[src/rtl/kb_pkg.sv]
// Shared definitions for the keyboard key tracker: parser states, prefix bytes,
// key indices and the scan-code to key-index table.
package kb_pkg;

    localparam int NKEYS = 10;

    typedef enum logic [1:0] {
        ST_IDLE   = 2'd0,
        ST_EXT    = 2'd1,
        ST_BRK    = 2'd2,
        ST_EXTBRK = 2'd3
    } kb_state_e;

    localparam logic [7:0] SC_EXT   = 8'hE0;
    localparam logic [7:0] SC_BRK   = 8'hF0;
    localparam logic [7:0] SC_BAT   = 8'hAA;
    localparam logic [7:0] SC_PAUSE = 8'hE1;

    localparam logic [3:0] KEY_W     = 4'd0;
    localparam logic [3:0] KEY_A     = 4'd1;
    localparam logic [3:0] KEY_S     = 4'd2;
    localparam logic [3:0] KEY_D     = 4'd3;
    localparam logic [3:0] KEY_SPACE = 4'd4;
    localparam logic [3:0] KEY_ENTER = 4'd5;
    localparam logic [3:0] KEY_UP    = 4'd6;
    localparam logic [3:0] KEY_LEFT  = 4'd7;
    localparam logic [3:0] KEY_DOWN  = 4'd8;
    localparam logic [3:0] KEY_RIGHT = 4'd9;

    typedef struct packed {
        logic       hit;
        logic [3:0] idx;
    } kb_map_t;

    // Base and extended code spaces overlap, so the ext flag is part of the key.
    function automatic kb_map_t kb_lookup(input logic ext, input logic [7:0] code);
        kb_map_t m;
        m.hit = 1'b1;
        m.idx = 4'd0;
        case ({ext, code})
            {1'b0, 8'h1D}: m.idx = KEY_W;
            {1'b0, 8'h1C}: m.idx = KEY_A;
            {1'b0, 8'h1B}: m.idx = KEY_S;
            {1'b0, 8'h23}: m.idx = KEY_D;
            {1'b0, 8'h29}: m.idx = KEY_SPACE;
            {1'b0, 8'h5A}: m.idx = KEY_ENTER;
            {1'b1, 8'h75}: m.idx = KEY_UP;
            {1'b1, 8'h6B}: m.idx = KEY_LEFT;
            {1'b1, 8'h72}: m.idx = KEY_DOWN;
            {1'b1, 8'h74}: m.idx = KEY_RIGHT;
            default: begin
                m.hit = 1'b0;
                m.idx = 4'd0;
            end
        endcase
        return m;
    endfunction

endpackage

[src/rtl/kb_code_map.sv]
// Combinational scan-code lookup: {ext, byte} -> {hit, key index}.
module kb_code_map
    import kb_pkg::*;
(
    input  logic       ext,
    input  logic [7:0] code,
    output logic       hit,
    output logic [3:0] idx
);

    kb_map_t map_s;

    // Table lookup through the shared package function
    always_comb begin
        map_s = kb_lookup(ext, code);
        hit   = map_s.hit;
        idx   = map_s.idx;
    end

endmodule

[src/rtl/kb_key_tracker.sv]
// PS/2 scan-code parser: turns make/break/extended byte sequences into a held-key
// bitmap with one-cycle change events and a sync-error pulse.
module kb_key_tracker
    import kb_pkg::*;
#(
    parameter int TIMEOUT_CYC = 2_500_000
)
(
    input  logic             CLK,
    input  logic             ARST,
    input  logic [7:0]       KBCODE,
    input  logic             KBSTROBE,
    output logic [NKEYS-1:0] KEYS,
    output logic             EVT_VALID,
    output logic [3:0]       EVT_KEY,
    output logic             EVT_MAKE,
    output logic             SYNC_ERR
);

    localparam logic [21:0] TMO_LAST = 22'(TIMEOUT_CYC - 1);
    localparam logic [21:0] TMO_MAX  = 22'h3F_FFFF;

    kb_state_e        state_q, state_d;
    logic             strb_q, strb_d;
    logic [21:0]      tmo_q, tmo_d;
    logic [NKEYS-1:0] keys_q, keys_d;
    logic             evt_valid_q, evt_valid_d;
    logic [3:0]       evt_key_q, evt_key_d;
    logic             evt_make_q, evt_make_d;
    logic             sync_err_q, sync_err_d;

    logic             accept_s, expire_s, use_ext_s;
    logic             map_hit_s, make_s, brk_s;
    logic [3:0]       map_idx_s;

    assign use_ext_s = (state_q == ST_EXT) || (state_q == ST_EXTBRK);

    kb_code_map u_map (
        .ext  (use_ext_s),
        .code (KBCODE),
        .hit  (map_hit_s),
        .idx  (map_idx_s)
    );

    // Next-state: byte parsing, bitmap update, event generation and prefix timeout
    always_comb begin
        strb_d      = KBSTROBE;
        accept_s    = KBSTROBE & ~strb_q;
        expire_s    = (state_q != ST_IDLE) && (tmo_q == TMO_LAST);
        state_d     = state_q;
        tmo_d       = tmo_q;
        keys_d      = keys_q;
        evt_valid_d = 1'b0;
        evt_key_d   = evt_key_q;
        evt_make_d  = evt_make_q;
        sync_err_d  = 1'b0;
        make_s      = 1'b0;
        brk_s       = 1'b0;

        if (accept_s) begin
            tmo_d = 22'd0;
            case (state_q)
                ST_IDLE: begin
                    case (KBCODE)
                        SC_EXT:   state_d = ST_EXT;
                        SC_BRK:   state_d = ST_BRK;
                        SC_BAT:   keys_d  = {NKEYS{1'b0}};
                        SC_PAUSE: state_d = ST_IDLE;
                        default:  make_s  = map_hit_s;
                    endcase
                end
                ST_EXT: begin
                    case (KBCODE)
                        SC_BRK: state_d = ST_EXTBRK;
                        SC_EXT: state_d = ST_EXT;
                        default: begin
                            state_d    = ST_IDLE;
                            make_s     = map_hit_s;
                            sync_err_d = ~map_hit_s;
                        end
                    endcase
                end
                ST_BRK: begin
                    // F0 E0 is tolerated as an alternative prefix ordering
                    case (KBCODE)
                        SC_EXT: state_d = ST_EXTBRK;
                        default: begin
                            state_d = ST_IDLE;
                            brk_s   = map_hit_s;
                        end
                    endcase
                end
                ST_EXTBRK: begin
                    state_d    = ST_IDLE;
                    brk_s      = map_hit_s;
                    sync_err_d = ~map_hit_s;
                end
                default: state_d = ST_IDLE;
            endcase
        end else if (expire_s) begin
            state_d    = ST_IDLE;
            sync_err_d = 1'b1;
        end else if ((state_q != ST_IDLE) && (tmo_q != TMO_MAX)) begin
            tmo_d = tmo_q + 22'd1;
        end else begin
            tmo_d = tmo_q;
        end

        // Repeats of held keys and releases of unheld keys change nothing
        if (make_s && !keys_q[map_idx_s]) begin
            keys_d[map_idx_s] = 1'b1;
            evt_valid_d       = 1'b1;
            evt_key_d         = map_idx_s;
            evt_make_d        = 1'b1;
        end else if (brk_s && keys_q[map_idx_s]) begin
            keys_d[map_idx_s] = 1'b0;
            evt_valid_d       = 1'b1;
            evt_key_d         = map_idx_s;
            evt_make_d        = 1'b0;
        end else begin
            evt_valid_d = 1'b0;
        end
    end

    // State and output registers
    always_ff @(posedge CLK or posedge ARST) begin
        if (ARST) begin
            state_q     <= ST_IDLE;
            strb_q      <= 1'b0;
            tmo_q       <= 22'd0;
            keys_q      <= {NKEYS{1'b0}};
            evt_valid_q <= 1'b0;
            evt_key_q   <= 4'd0;
            evt_make_q  <= 1'b0;
            sync_err_q  <= 1'b0;
        end else begin
            state_q     <= state_d;
            strb_q      <= strb_d;
            tmo_q       <= tmo_d;
            keys_q      <= keys_d;
            evt_valid_q <= evt_valid_d;
            evt_key_q   <= evt_key_d;
            evt_make_q  <= evt_make_d;
            sync_err_q  <= sync_err_d;
        end
    end

    assign KEYS      = keys_q;
    assign EVT_VALID = evt_valid_q;
    assign EVT_KEY   = evt_key_q;
    assign EVT_MAKE  = evt_make_q;
    assign SYNC_ERR  = sync_err_q;

endmodule
[config.mk]
export PLATFORM = asap7
export DESIGN_NAME = kb_key_tracker
export DESIGN_NICKNAME = d
export VERILOG_FILES = /design/src/rtl/kb_pkg.sv /design/src/rtl/kb_code_map.sv /design/src/rtl/kb_key_tracker.sv
export SDC_FILE = /design/constraint.sdc
export NUM_CORES = 1
export LEC_CHECK = 0
export CAP_MARGIN = 20
export CORE_UTILIZATION = 60
export CORNER = TC
export CTS_CLUSTER_DIAMETER = 10
export DETAILED_ROUTE_END_ITERATION = 7
export DONT_BUFFER_PORTS = 1
export PLACE_DENSITY = 0.83
export SLEW_MARGIN = 20
export SYNTH_ARGS = -nofsm -noshare
export SYNTH_HDL_FRONTEND = slang
export SYNTH_SLANG_ARGS = --single-unit
export TNS_END_PERCENT = 30
[constraint.sdc]
# times in ps, capacitances in fF
create_clock -name CLK -period 480 [get_ports CLK]
set_input_delay 48 -clock CLK [delete_from_list [all_inputs] [get_ports CLK]]
set_output_delay 48 -clock CLK [all_outputs]
set_load 0.5 [all_outputs]
Yosys cells after proc, flatten, opt, wreduce, memory -nomap -nowiden. Cells that the tools add are included.

Bitwise operators: 6. Mux-type cells: 37. $add $sub $neg: 1. Eq/ne operators: 21. Reduce and logical (&&, ||, !) cells: 17. Order comparisons: 2.

Operator list (count): 2-to-1 mux 22 bit (3); 2-to-1 mux 10 bit (5); equality test 9 bit (second input constant) (4); case mux 4 bit (9 select lines) (1); equality test 8 bit (second input constant) (4); equality test 9 x 5 -> 1 bit (second input constant) (3); adder 22 x 1 -> 22 bit (second input constant) (1); equality test 22 bit (second input constant) (1); inequality test 22 bit (second input constant) (1); equality test 9 x 6 -> 1 bit (second input constant) (2); 2-to-1 mux 1 bit (15); AND 10 bit (1); NOT 10 bit (1); bitwise OR 10 bit (1); OR reduction 10 bit (1); equality test 9 x 7 -> 1 bit (second input constant) (1); 2-to-1 mux 4 bit (2); case mux 2 bit (4 select lines) (1); nonzero test 2 bit (4); 2-to-1 mux 2 bit (3); case mux 1 bit (2 select lines) (3); case mux 2 bit (3 select lines) (1); logical AND 1 bit (5); less-than comparator 4 x 5 -> 1 bit (second input constant) (1); 16 further kinds (19).

Input bits: 11. Word-level logic and storage cells: 92. Register bits after elaboration: 42. Output and inout port bits: 17.

Longest topological paths before layout. Gate-level depths: netlist of run 1.

Word-level depth: 12. Depth in mapped cells: 11. Gate-level depth less buffers: 9.

Cells and area by module. A second synthesis of run 1 with hierarchy kept.

Cell total of the unflattened synthesis: 322. Area total of the unflattened synthesis: 41.815 um2.

Modules (own cells, without submodules): kb_key_tracker (instances 1, cells each 284, seq. area each 15.921 um2, area each 38.243 um2); kb_code_map (instances 1, cells each 38, seq. area each 0.000 um2, area each 3.572 um2).

Worst setup path after synthesis of run 1. Ideal clock, no wire load.

Kind: register -> register. From: register tmo_q[10]. To: register tmo_q[14]. Buffers on the path: 0. Stages on the path, launching flop included: 10. Setup slack: 75.4 ps. Arrival time: 385.9 ps. Clock period less this slack: 404.6 ps. Path through: DFFASRHQNx1 OR5x1 OR4x1 OR5x1 AND4x1 NAND3x1 OR4x1 OR2x2 XOR2x2 AND2x2.

Cells in the longest elaborated chain, start to end: 4. Elaborated cells on any way between the ends: 11. Classes of those cells: add/sub (1); eq/ne (3); mux (3); reduce/logical (4).

Ends and longest elaborated chain: start, declared (line kb_key_tracker.sv:25) `logic [21:0] tmo_q, tmo_d;`; start signal, assigned (line kb_key_tracker.sv:139) `tmo_q <= tmo_d;`; adder 22 x 1 -> 22 bit (tied with other cells) (line kb_key_tracker.sv:104) `tmo_d = tmo_q + 22'd1;`; 2-to-1 mux 22 bit (tied with other cells) (line kb_key_tracker.sv:103) `end else if ((state_q != ST_IDLE) && (tmo_q != TMO_MAX)) begin`; 2-to-1 mux 22 bit (tied with other cells) (line kb_key_tracker.sv:100) `end else if (expire_s) begin`; 2-to-1 mux 22 bit or AND reduction 2 bit (tied branches).

Parallel ways exist; a longest one is shown, timed or not. The select of a mux whose other input is x is not followed. A chain may end at the register's enable or synchronous reset.

Final worst setup path of run 1.
From: register state_q[0]. To: register evt_key_q[0] (netlist: EVT_KEY[0]).

Cells in the longest elaborated chain, start to end: 10. Elaborated cells on any way between the ends: 33. Classes of those cells: eq/ne (13); mux (13); reduce/logical (7).

Ends and longest elaborated chain: start, declared (line kb_key_tracker.sv:23) `kb_state_e state_q, state_d;`; start signal, assigned (line kb_key_tracker.sv:137) `state_q <= state_d;`; branches (longest 10 deep; another with equality test 9 bit); end signal, assigned (line kb_key_tracker.sv:142) `evt_key_q <= evt_key_d;`; end, declared (line kb_key_tracker.sv:28) `logic [3:0] evt_key_q, evt_key_d;`.

Parallel ways; which one is timed is not known. The select of a mux whose other input is x is not followed.

==> results of run 1 <==
-- critical path, delay by kind of cell (launching register included) --
kind             cells  cell delay, ps
flip-flops           1              92
AND/OR/NAND/NOR      4             180
AO/OA/AOI/OAI        4             154
-- how the worst max path moves through the flow --
stage	depth (start not counted)	slack, ps	startpoint	end
2_1_floorplan	9	75	tmo_q[10]$_DFFE_PP0P_	tmo_q[14]$_DFFE_PP0P_
6_report	8	36	state_q[0]$_DFFE_PP0P_	EVT_KEY[0]$_DFFE_PP0P_
5_1_grt	8	23	state_q[0]$_DFFE_PP0P_	EVT_KEY[1]$_DFFE_PP0P_
3_5_place_dp	8	45	state_q[0]$_DFFE_PP0P_	EVT_KEY[2]$_DFFE_PP0P_
3_3_place_gp	8	51	state_q[0]$_DFFE_PP0P_	EVT_KEY[2]$_DFFE_PP0P_
4_1_cts	8	40	state_q[0]$_DFFE_PP0P_	EVT_KEY[2]$_DFFE_PP0P_
-- kinds of logic (layout without fill, tap and decap cells) --
group,after synthesis,after routing,share of synthesized area [%]
AND/OR/NAND/NOR,169,169,35.5
AO/OA/AOI/OAI,71,71,18.1
buffers and inverters,59,57,7.81
flip-flops,42,42,34.7
XOR/XNOR,11,11,3.84
other,1,42,0.0953
-- cell usage in the layout, fill, tap and decap left out, types with 11 or more instances in the layout --
master / n
AND4x1: 12
AO21x1: 20
TIEHIx1: 42
OA21x2: 11
AND5x1: 12
DFFASRHQNx1: 42
INVx1: 42
AND3x1: 26
NOR2x1: 21
NAND2x1: 20
OR4x1: 13
AND2x2: 22
OAI21x1: 15
-- flip-flops by register name (all words and copies together) (netlist names) --
name       cells
tmo_q         22
KEYS          10
EVT_KEY        4
state_q        2
EVT_MAKE       1
EVT_VALID      1
SYNC_ERR       1
strb_q         1
-- per-stage QoR --
step	power, mW	hold slack [ps]
floorplan	0.140	37.6
global placement	0.140	37.8
detailed placement	0.141	37.8
CTS	0.198	1.99
global route	0.205	0.0283
finish	0.197	1.80
-- power by group through the flow --
| stage | Sequential (mW) | Combinational [mW] | Clock (mW) |
|---|---|---|---|
| 2_1_floorplan | 0.0908 | 0.0493 | 0 |
| 3_3_place_gp | 0.0930 | 0.0474 | 0 |
| 3_5_place_dp | 0.0929 | 0.0483 | 0 |
| 4_1_cts | 0.0903 | 0.0486 | 0.0587 |
| 5_1_grt | 0.0909 | 0.0516 | 0.0620 |
| 6_report | 0.0903 | 0.0488 | 0.0581 |
-- final cells by class --
class                           instances  share of cell area [%]
Clock buffer                            7                    1.30
Clock inverter                          1                   0.208
Inverter                               43                    3.94
Multi-Input combinational cell        251                    53.6
Sequential cell                        42                    32.4
Tap cell                               64                    3.80
Tie cell                               42                    3.74
Timing Repair Buffer                    6                    1.01
-- what timing repair did --
item | in CTS | in global routing
hold buffers | 2 | 0
gates resized for setup | 0 | 0
endpoints found under the hold margin | 2 | 0
-- routing by layer --
metal	part of all wire [%]	track usage, %	wire length [um]	vias up
M7	0	0	0	-
M6	0	0	0	0
M5	2.7	1.94	23	0
M4	13	2.62	110	24
M3	49	19.0	422	218
M2	35	22.8	303	1866
M1	-	-	-	1296
==> results.py, run 1 <==
metrics = {
    "status": {
        "status": "completed",
    },
    "cts": {
        "clkSlewWorstSetupHoldPaths_ps": 44,
        "cts_root_buffer": "BUFx2",
        "clockBufferDepth": 2,
        "clock_latency_ps": 57,
        "htreeDepth": 2,
        "clock_sinks": 42,
        "cts_buffers": 5,
        "postCtsSetupBuffers": 0,
        "cts_tree": "done",
    },
    "power": {
        "powerDensity_nw_per_um2": 4010,
        "ir_worst_vdd_mv": 1.26,
        "power_frac_comb_pct": 24.7,
        "pwr-share-seq_pct": 45.8,
        "intPower_mw": 0.128,
        "switching_share_pct": 35.0,
        "p_switching_mw": 0.0690,
        "p_clk_share_pct": 29.5,
        "leakage_nw": 38.6,
    },
    "drt": {
        "drt-initial-drc-count": 61,
        "viasPerCell": 7.46,
        "antenna_left": 0,
        "dr.pass1.iters": 4,
        "drt-total-wl_um": 859,
        "post_drt_wl_per_cell_um": 1.88,
        "drc": 0,
        "dr_total_vias": 3404,
    },
    "cells_and_area": {
        "regArea_um2": 15.9,
        "antenna_cells": 0,
        "final_nets": 402,
        "stdcell_count": 456,
        "fin_area_um2": 49.2,
        "multi_input_area_um2": 26.4,
        "area_delta_synth_final_pct": 7.08,
        "fillers": 404,
        "utilization_pct": 65.5,
        "drive_gt1_share_pct": 24.0,
    },
    "worst_setup_path": {
        "timing.rr.start": "state_q[0]$_DFFE_PP0P_",
        "crit_required_ps": 519,
        "crit_slowest_cell": "DFFASRHQNx1",
        "cp_cell_sequence": "OR5x1 > OR5x1 > AO21x1 > AO32x1 > AOI211x1 > AO211x2 > OR2x4 > AND4x1",
        "start_kind": "register",
        "reg2reg_setup_slack_ps": 36,
        "cpMostUsedCell": "OR5x1",
        "crit_fanout": 15,
        "critical_path_class": "reg2reg",
        "rr_worst_depth": 8,
        "max_stage_delay_ps": 92,
        "cp.arrival_ps": 483,
        "endpoint_kind": "register",
        "r2r-end": "EVT_KEY[0]$_DFFE_PP0P_",
    },
    "yosys": {
        "synth_cells": 353,
        "ys_types": 40,
        "ys.flop_type": "DFFASRHQNx1",
        "synth_common_cells": "DFFASRHQNx1 (42), INVx1 (42), AND3x1 (26)",
        "synth_area_leaders": "DFFASRHQNx1 (35%), AND3x1 (5.0%), AND2x2 (4.2%)",
        "avgSynthCellArea_um2": 0.130,
        "ys_seq_area_share_pct": 34.7,
        "syn-cell-area_um2": 45.9,
        "ys.warnings.count": 1,
        "synth_top_area_share_pct": 34.7,
        "synth.ff_latch_count": 42,
        "yosysTopAreaCell": "DFFASRHQNx1",
        "ys_async_sr_fraction_pct": 100,
    },
    "grt": {
        "grt_max_degree": 43,
        "grt_pass1_wl_um": 1410,
        "grtUsageTotal_pct": 9.48,
        "grt_overflow": 0,
        "grt_pass1_vias": 3091,
    },
    "timing": {
        "fmax_mhz": 2250,
        "period_needed_ps": 444,
        "slew-limit-headroom_pct": 58.5,
        "worst_slack_ps": 36.0,
        "worst_pin_slew_ps": 133,
        "setup_violations": 0,
        "slew_violations": 0,
        "tns_ps": 0,
        "min_period_over_period_pct": 92.5,
        "rsz0062_at_grt": "no",
        "skew_ps": 6.90,
        "hold_viol": 0,
    },
    "placed_design": {
        "postPlaceCellArea_um2": 48.3,
        "placed_cells": 446,
        "hpwl_um": 657,
        "gp_congestion": 0.597,
        "dp_slack_ps": 44.8,
        "io_buffer_count": 0,
    },
    "worst_hold_path": {
        "hold_end": "strb_q$_DFF_PP0_",
        "hp-start": "KBSTROBE",
        "worstHoldPathCells": 2,
        "hold_path_class": "in2reg",
    },
    "floorplanning": {
        "dieArea_um2": 115,
        "ioPinCount": 28,
        "die_h_um": 10.7,
        "die_w_um": 10.7,
        "fp.coreArea_um2": 75.1,
        "start_util_pct": 61.1,
        "rows": 32,
    },
    "job": {
        "cap_violations": 0,
    },
}
No activity file was read; power rests on OpenSTA's default activity.
==> run 2: changes to the inputs <==
--- a/config.mk
+++ b/config.mk
@@ -5,6 +5,7 @@
 export SDC_FILE = /design/constraint.sdc
 export NUM_CORES = 1
 export LEC_CHECK = 0
+export ABC_AREA = 1
 export CAP_MARGIN = 20
 export CORE_UTILIZATION = 60
 export CORNER = TC
@@ -12,7 +13,6 @@
 export DETAILED_ROUTE_END_ITERATION = 7
 export DONT_BUFFER_PORTS = 1
 export PLACE_DENSITY = 0.83
-export SLEW_MARGIN = 20
 export SYNTH_ARGS = -nofsm -noshare
 export SYNTH_HDL_FRONTEND = slang
 export SYNTH_SLANG_ARGS = --single-unit
==> run 2 against run 1 <==
  * Register-to-register slack worse by 17 ps
  * Sequential share of layout area is 4.6 points lower
  * Wire length grew 6.5%
  * Synthesized cell count rose by 19%
  * Clock-buffer cell count unchanged
==> results.py, run 2 <==
metrics = {
    "worst_hold_path": {
        "hold_end": "tmo_q[9]$_DFFE_PP0P_",
        "hp-start": "KBSTROBE",
        "hold_path_class": "in2reg",
        "worstHoldPathCells": 2,
    },
    "yosys": {
        "synth_common_cells": "INVx1 (67), NAND2x1 (56), OAI21x1 (46)",
        "ys.warnings.count": 1,
        "avgSynthCellArea_um2": 0.126,
        "synth.most_common_cell": "INVx1",
        "ys.flop_type": "DFFASRHQNx1",
        "yosysTopAreaCell": "DFFASRHQNx1",
        "syn-cell-area_um2": 52.7,
        "ys_types": 39,
        "synth_area_leaders": "DFFASRHQNx1 (30%), OAI21x1 (10%), NAND2x1 (9.3%)",
        "ys_async_sr_fraction_pct": 100,
        "ys_seq_area_share_pct": 30.2,
        "synth.ff_latch_count": 42,
        "synth_top_area_share_pct": 30.2,
        "synth_cells": 419,
    },
    "drt": {
        "viasPerCell": 6.70,
        "drt-initial-drc-count": 55,
        "drt-total-wl_um": 915,
        "antenna_left": 0,
        "drc": 0,
        "dr.pass1.iters": 4,
        "dr_total_vias": 3611,
        "post_drt_wl_per_cell_um": 1.70,
    },
    "worst_setup_path": {
        "rr_worst_depth": 12,
        "crit_family": "simple AND/OR/NAND/NOR gates",
        "critical_path_class": "reg2reg",
        "max_stage_delay_ps": 76,
        "cp.arrival_ps": 497,
        "reg2reg_setup_slack_ps": 19,
        "crit_required_ps": 516,
        "crit_slowest_cell": "DFFASRHQNx1",
        "cp_cell_sequence": "INVx1 > NAND2x1 > OR3x1 > OR3x1 > OR3x1 > NOR2x2 > AND3x1 > NAND2x1 > AOI21x1 > BUFx3 > NAND2x1 > OAI21x1",
        "endpoint_kind": "register",
        "timing.rr.start": "tmo_q[0]$_DFFE_PP0P_",
        "crit_fanout": 12,
        "start_kind": "register",
        "crit_buf_inv": 2,
        "r2r-end": "tmo_q[4]$_DFFE_PP0P_",
    },
    "power": {
        "leakage_nw": 44.2,
        "ir_worst_vdd_mv": 1.37,
        "powerDensity_nw_per_um2": 3570,
    },
    "grt": {
        "grtUsageTotal_pct": 9.41,
        "grt_pass1_wl_um": 1570,
        "grt_max_degree": 43,
        "grt_pass1_vias": 3428,
        "grt_overflow": 0,
    },
    "timing": {
        "tns_ps": 0,
        "worst_slack_ps": 19.1,
        "slew-limit-headroom_pct": 58.3,
        "period_needed_ps": 461,
        "setup_violations": 0,
        "hold_ws_ps": 3.53,
        "fmax_mhz": 2170,
        "rsz0062_at_grt": "no",
        "min_period_over_period_pct": 96.0,
        "worst_pin_slew_ps": 133,
        "slew_violations": 0,
        "skew_ps": 6.55,
        "hold_viol": 0,
    },
    "cts": {
        "post_cts_resize_count": 0,
        "clkSlewWorstSetupHoldPaths_ps": 43,
        "cts_tree": "done",
        "clock_sinks": 42,
        "cts_buffers": 5,
        "cts_root_buffer": "BUFx2",
        "clock_latency_ps": 56,
        "htreeDepth": 2,
        "postCtsSetupBuffers": 0,
        "clockBufferDepth": 2,
    },
    "floorplanning": {
        "die_h_um": 11.4,
        "start_util_pct": 61.4,
        "die_w_um": 11.4,
        "ioPinCount": 28,
        "dieArea_um2": 129,
        "rows": 34,
        "fp.coreArea_um2": 85.8,
    },
    "cells_and_area": {
        "drive_gt1_share_pct": 20.8,
        "fin_area_um2": 57.4,
        "stdcell_count": 539,
        "largest_register": "tmo_q",
        "final_common_cell": "INVx1",
        "antenna_cells": 0,
        "regArea_um2": 15.9,
        "largest_reg_flops": 22,
        "final_cell_mix": "INVx1 (67), NAND2x1 (56), OAI21x1 (46), DFFASRHQNx1 (42), TIEHIx1 (42)",
        "fillers": 465,
        "final_nets": 481,
        "area_delta_synth_final_pct": 8.94,
        "multi_input_area_um2": 32.0,
    },
    "placed_design": {
        "dp_slack_ps": 29.1,
        "io_buffer_count": 0,
        "postPlaceCellArea_um2": 56.4,
        "hpwl_um": 726,
        "gp_congestion": 0.618,
        "placed_cells": 529,
    },
    "status": {
        "status": "completed",
    },
    "job": {
        "cap_violations": 0,
    },
}
## run 2: what timing repair did
action,CTS,global route
hold endpoints to repair,4,0
endpoints found under the setup margin,0,0
hold buffers,2,0
## run 2: stage by stage
step,power (mW),utilization [%]
global placement,0.142,65.8
detailed placement,0.144,65.8
floorplan,0.138,-
CTS,0.205,66.9
finish,0.205,66.9
global route,0.212,66.9
## run 2: worst register-to-register path, stage delays in order, from the launching register on
cell,delay (ps)
DFFASRHQNx1,76
INVx1,28
NAND2x1,22
OR3x1,43
OR3x1,42
OR3x1,45
NOR2x2,22
AND3x1,39
NAND2x1,13
AOI21x1,34
BUFx3,47
NAND2x1,20
OAI21x1,10
## run 2: routing by layer
| layer | GRT usage (%) | wire [um] |
|---|---|---|
| M6 | 0 | 0 |
| M7 | 0 | 0 |
| M4 | 2.36 | 81 |
| M5 | 1.49 | 17 |
| M3 | 19.4 | 475 |
| M2 | 22.5 | 342 |
## run 2: worst max path at each step
stage | startpoint | end | slack, ps | depth (start not counted)
floorplan | tmo_q[0]$_DFFE_PP0P_ | tmo_q[2]$_DFFE_PP0P_ | 75 | 12
global placement | tmo_q[0]$_DFFE_PP0P_ | tmo_q[5]$_DFFE_PP0P_ | 40 | 12
detailed placement | tmo_q[0]$_DFFE_PP0P_ | tmo_q[4]$_DFFE_PP0P_ | 29 | 12
CTS | tmo_q[0]$_DFFE_PP0P_ | tmo_q[4]$_DFFE_PP0P_ | 24 | 12
global route | tmo_q[0]$_DFFE_PP0P_ | tmo_q[4]$_DFFE_PP0P_ | 4 | 12
finish | tmo_q[0]$_DFFE_PP0P_ | tmo_q[4]$_DFFE_PP0P_ | 19 | 12
## run 2: layout make-up
cell class / count / area share (%)
flip-flops and latches: 42 / 27.8
well taps: 68 / 3.46
tie cells: 42 / 3.20
clock buffers: 7 / 1.30
repair buffers: 12 / 1.98
clock inverters: 1 / 0.152
inverters: 78 / 6.43
multi-input cells: 289 / 55.7
## run 2: kinds of logic (layout without fill, tap and decap cells)
kind of cell / after synthesis / in the layout / share of synthesized area [%]
buf+inv: 87 / 98 / 8.97
compound gates: 93 / 93 / 20.0
simple gates: 191 / 191 / 39.1
xor+xnor: 5 / 5 / 1.52
flops: 42 / 42 / 30.2
other cells: 1 / 42 / 0.0831
## run 2: power by group
group | total [mW] | switching [mW] | internal [mW]
combinational | 0.0638 | 0.0414 | 0.0223
clock | 0.0631 | 0.0358 | 0.0273
sequential | 0.0778 | 0.00711 | 0.0707
==> run 3: changes to the inputs <==
--- a/config.mk
+++ b/config.mk
@@ -7,12 +7,14 @@
 export LEC_CHECK = 0
 export ABC_AREA = 1
 export CAP_MARGIN = 20
-export CORE_UTILIZATION = 60
+export CELL_PAD_IN_SITES_DETAIL_PLACEMENT = 0
+export CELL_PAD_IN_SITES_GLOBAL_PLACEMENT = 2
+export CORE_UTILIZATION = 46
 export CORNER = TC
 export CTS_CLUSTER_DIAMETER = 10
 export DETAILED_ROUTE_END_ITERATION = 7
 export DONT_BUFFER_PORTS = 1
-export PLACE_DENSITY = 0.83
+export PLACE_DENSITY = 0.93
 export SYNTH_ARGS = -nofsm -noshare
 export SYNTH_HDL_FRONTEND = slang
 export SYNTH_SLANG_ARGS = --single-unit
==> constraint.sdc (replaced) <==
# times in ps, capacitances in fF
create_clock -name CLK -period 560 [get_ports CLK]
set_input_delay 56 -clock CLK [delete_from_list [all_inputs] [get_ports CLK]]
set_output_delay 56 -clock CLK [all_outputs]
set_load 0.5 [all_outputs]
==> run 3 against run 2 <==
  * Combinational power down 16%
  * First-iteration DRC count decreased by 29%
  * Setup slack improved by 40 ps
  * Design area up 0.13%
  * Sequential cell count unchanged
  * Clock-buffer cell count increased by 1
  * Total power shrank 11%
  * Die area up 25%
  * Final cell count increased by 1.1%
  * Non-clock buffer count is 4 lower
  * Largest cell class unchanged
==> results.py, run 3 (synthesis gave the netlist of run 2 again) <==
metrics = {
    "cells_and_area": {
        "final_nets": 477,
        "largest_reg_flops": 22,
        "final_cell_mix": "INVx1 (67), NAND2x1 (56), OAI21x1 (46), DFFASRHQNx1 (42), TIEHIx1 (42)",
        "stdcell_count": 545,
        "drive_gt1_share_pct": 20.1,
        "largest_register": "tmo_q",
        "final_common_cell": "INVx1",
        "antenna_cells": 0,
        "area_delta_synth_final_pct": 9.08,
    },
    "floorplanning": {
        "dieArea_um2": 161,
        "ioPinCount": 28,
        "die_w_um": 12.7,
        "fp.coreArea_um2": 112,
        "start_util_pct": 47.0,
        "rows": 39,
        "die_h_um": 12.7,
    },
    "drt": {
        "post_drt_wl_per_cell_um": 1.79,
        "drt-initial-drc-count": 39,
        "wl_m3_um": 481,
        "dr_total_vias": 3526,
        "drc": 0,
        "dr.pass1.iters": 4,
        "antenna_left": 0,
        "viasPerCell": 6.47,
        "dr_wl_m4_um": 61,
        "drt-total-wl_um": 977,
        "wl_m2_um": 414,
    },
    "worst_setup_path": {
        "start_kind": "register",
        "cp_cell_sequence": "NOR3x1 > NAND3x2 > NAND3x2 > NOR2x2 > AOI211x1 > OAI21x1 > NOR2x1 > OAI21x1",
        "crit_family": "simple AND/OR/NAND/NOR gates",
        "cp.arrival_ps": 541,
        "endpoint_kind": "register",
        "crit_slowest_cell": "DFFASRHQNx1",
        "crit_fanout": 16,
        "max_stage_delay_ps": 114,
        "critical_path_class": "reg2reg",
        "crit_required_ps": 600,
        "crit_buf_inv": 0,
    },
    "cts": {
        "clkSlewWorstSetupHoldPaths_ps": 25,
        "clock_sinks": 42,
        "clockBufferDepth": 2,
        "cts_root_buffer": "BUFx4",
        "cts_buffers": 5,
        "post_cts_resize_count": 0,
        "postCtsSetupBuffers": 0,
        "htreeDepth": 2,
        "cts_tree": "done",
        "clock_latency_ps": 58,
        "hold_buffers": 2,
    },
    "grt": {
        "grt_pass1_vias": 3341,
        "grt_max_degree": 43,
        "grt_overflow": 0,
        "grt_pass1_wl_um": 1630,
        "grtUsageTotal_pct": 7.68,
    },
    "job": {
        "cap_violations": 0,
    },
    "timing": {
        "worst_pin_slew_ps": 193,
        "skew_ps": 4.73,
        "hold_viol": 0,
        "hold_ws_ps": 10.4,
        "period_needed_ps": 501,
        "slew-limit-headroom_pct": 39.7,
        "min_period_over_period_pct": 89.4,
        "slew_violations": 0,
        "fmax_mhz": 2000,
        "rsz0062_at_grt": "no",
        "setup_violations": 0,
        "tns_ps": 0,
    },
    "placed_design": {
        "gp_congestion": 0.550,
        "io_buffer_count": 0,
        "hpwl_um": 754,
        "placed_cells": 535,
    },
    "worst_hold_path": {
        "hold_path_class": "in2reg",
    },
    "status": {
        "status": "completed",
    },
    "power": {
        "leakage_nw": 43.7,
        "powerDensity_nw_per_um2": 3180,
        "ir_worst_vdd_mv": 2.09,
        "power_mw": 0.183,
    },
}
-- run 3: cell types whose count changed in the layout (fill, tap and decap cells not counted) --
cell,change
BUFx3,-4
INVx4,-1
BUFx4,+5
BUFx2,-4
-- run 3: worst register-to-register path: stages (launching register included) --
cell,delay [ps]
DFFASRHQNx1,114
NOR3x1,60
NAND3x2,42
NAND3x2,25
NOR2x2,36
AOI211x1,50
OAI21x1,106
NOR2x1,35
OAI21x1,17
-- run 3: final cells by class --
class | count | area, um2
clock buffer | 8 | 0.962
fill | 603 | 54.6
multi-input combinational | 289 | 32.0
tie | 42 | 1.84
inverter | 78 | 3.69
tap | 78 | 2.27
timing repair buffer | 8 | 0.787
sequential | 42 | 15.9
-- run 3: path summary, 6_finish.rpt --
path	start	to	slack [ps]	cells after the start
min reg2reg	tmo_q[12]$_DFFE_PP0P_	tmo_q[12]$_DFFE_PP0P_	64	1
min in group asynchronous	ARST	tmo_q[20]$_DFFE_PP0P_	21	2
max	state_q[0]$_DFFE_PP0P_	KEYS[2]$_DFF_PP0_	59	8
min	KBSTROBE	tmo_q[6]$_DFFE_PP0P_	10	2
max in group asynchronous	ARST	tmo_q[9]$_DFFE_PP0P_	504	2
max reg2reg	state_q[0]$_DFFE_PP0P_	KEYS[2]$_DFF_PP0_	59	8
-- run 3: power by group --
| part | leakage (nW) | internal (mW) | switching, mW |
|---|---|---|---|
| Sequential | 6.09 | 0.0609 | 0.00654 |
| Clock | 1.21 | 0.0314 | 0.0304 |
| Combinational | 36.4 | 0.0190 | 0.0345 |
-- run 3: per-stage QoR --
stage | setup WS (ps) | area [um2] | utilization (%)
floorplan | 155 | 54.5 | -
global placement | 68.8 | 56.3 | 50.3
detailed placement | 56.5 | 56.3 | 50.3
CTS | 59.7 | 57.4 | 51.3
global route | 31.5 | 57.4 | 51.3
finish | 59.1 | 57.4 | 51.3
-- run 3: layer usage --
layer | share of wire [%] | vias to the layer above | track usage [%]
M5 | 1.9 | 0 | 1.51
M3 | 49 | 129 | 15.1
M7 | 0 | - | 0
M2 | 42 | 1993 | 19.0
M6 | 0 | 0 | 0
M4 | 6.2 | 20 | 1.95
M1 | - | 1384 | -
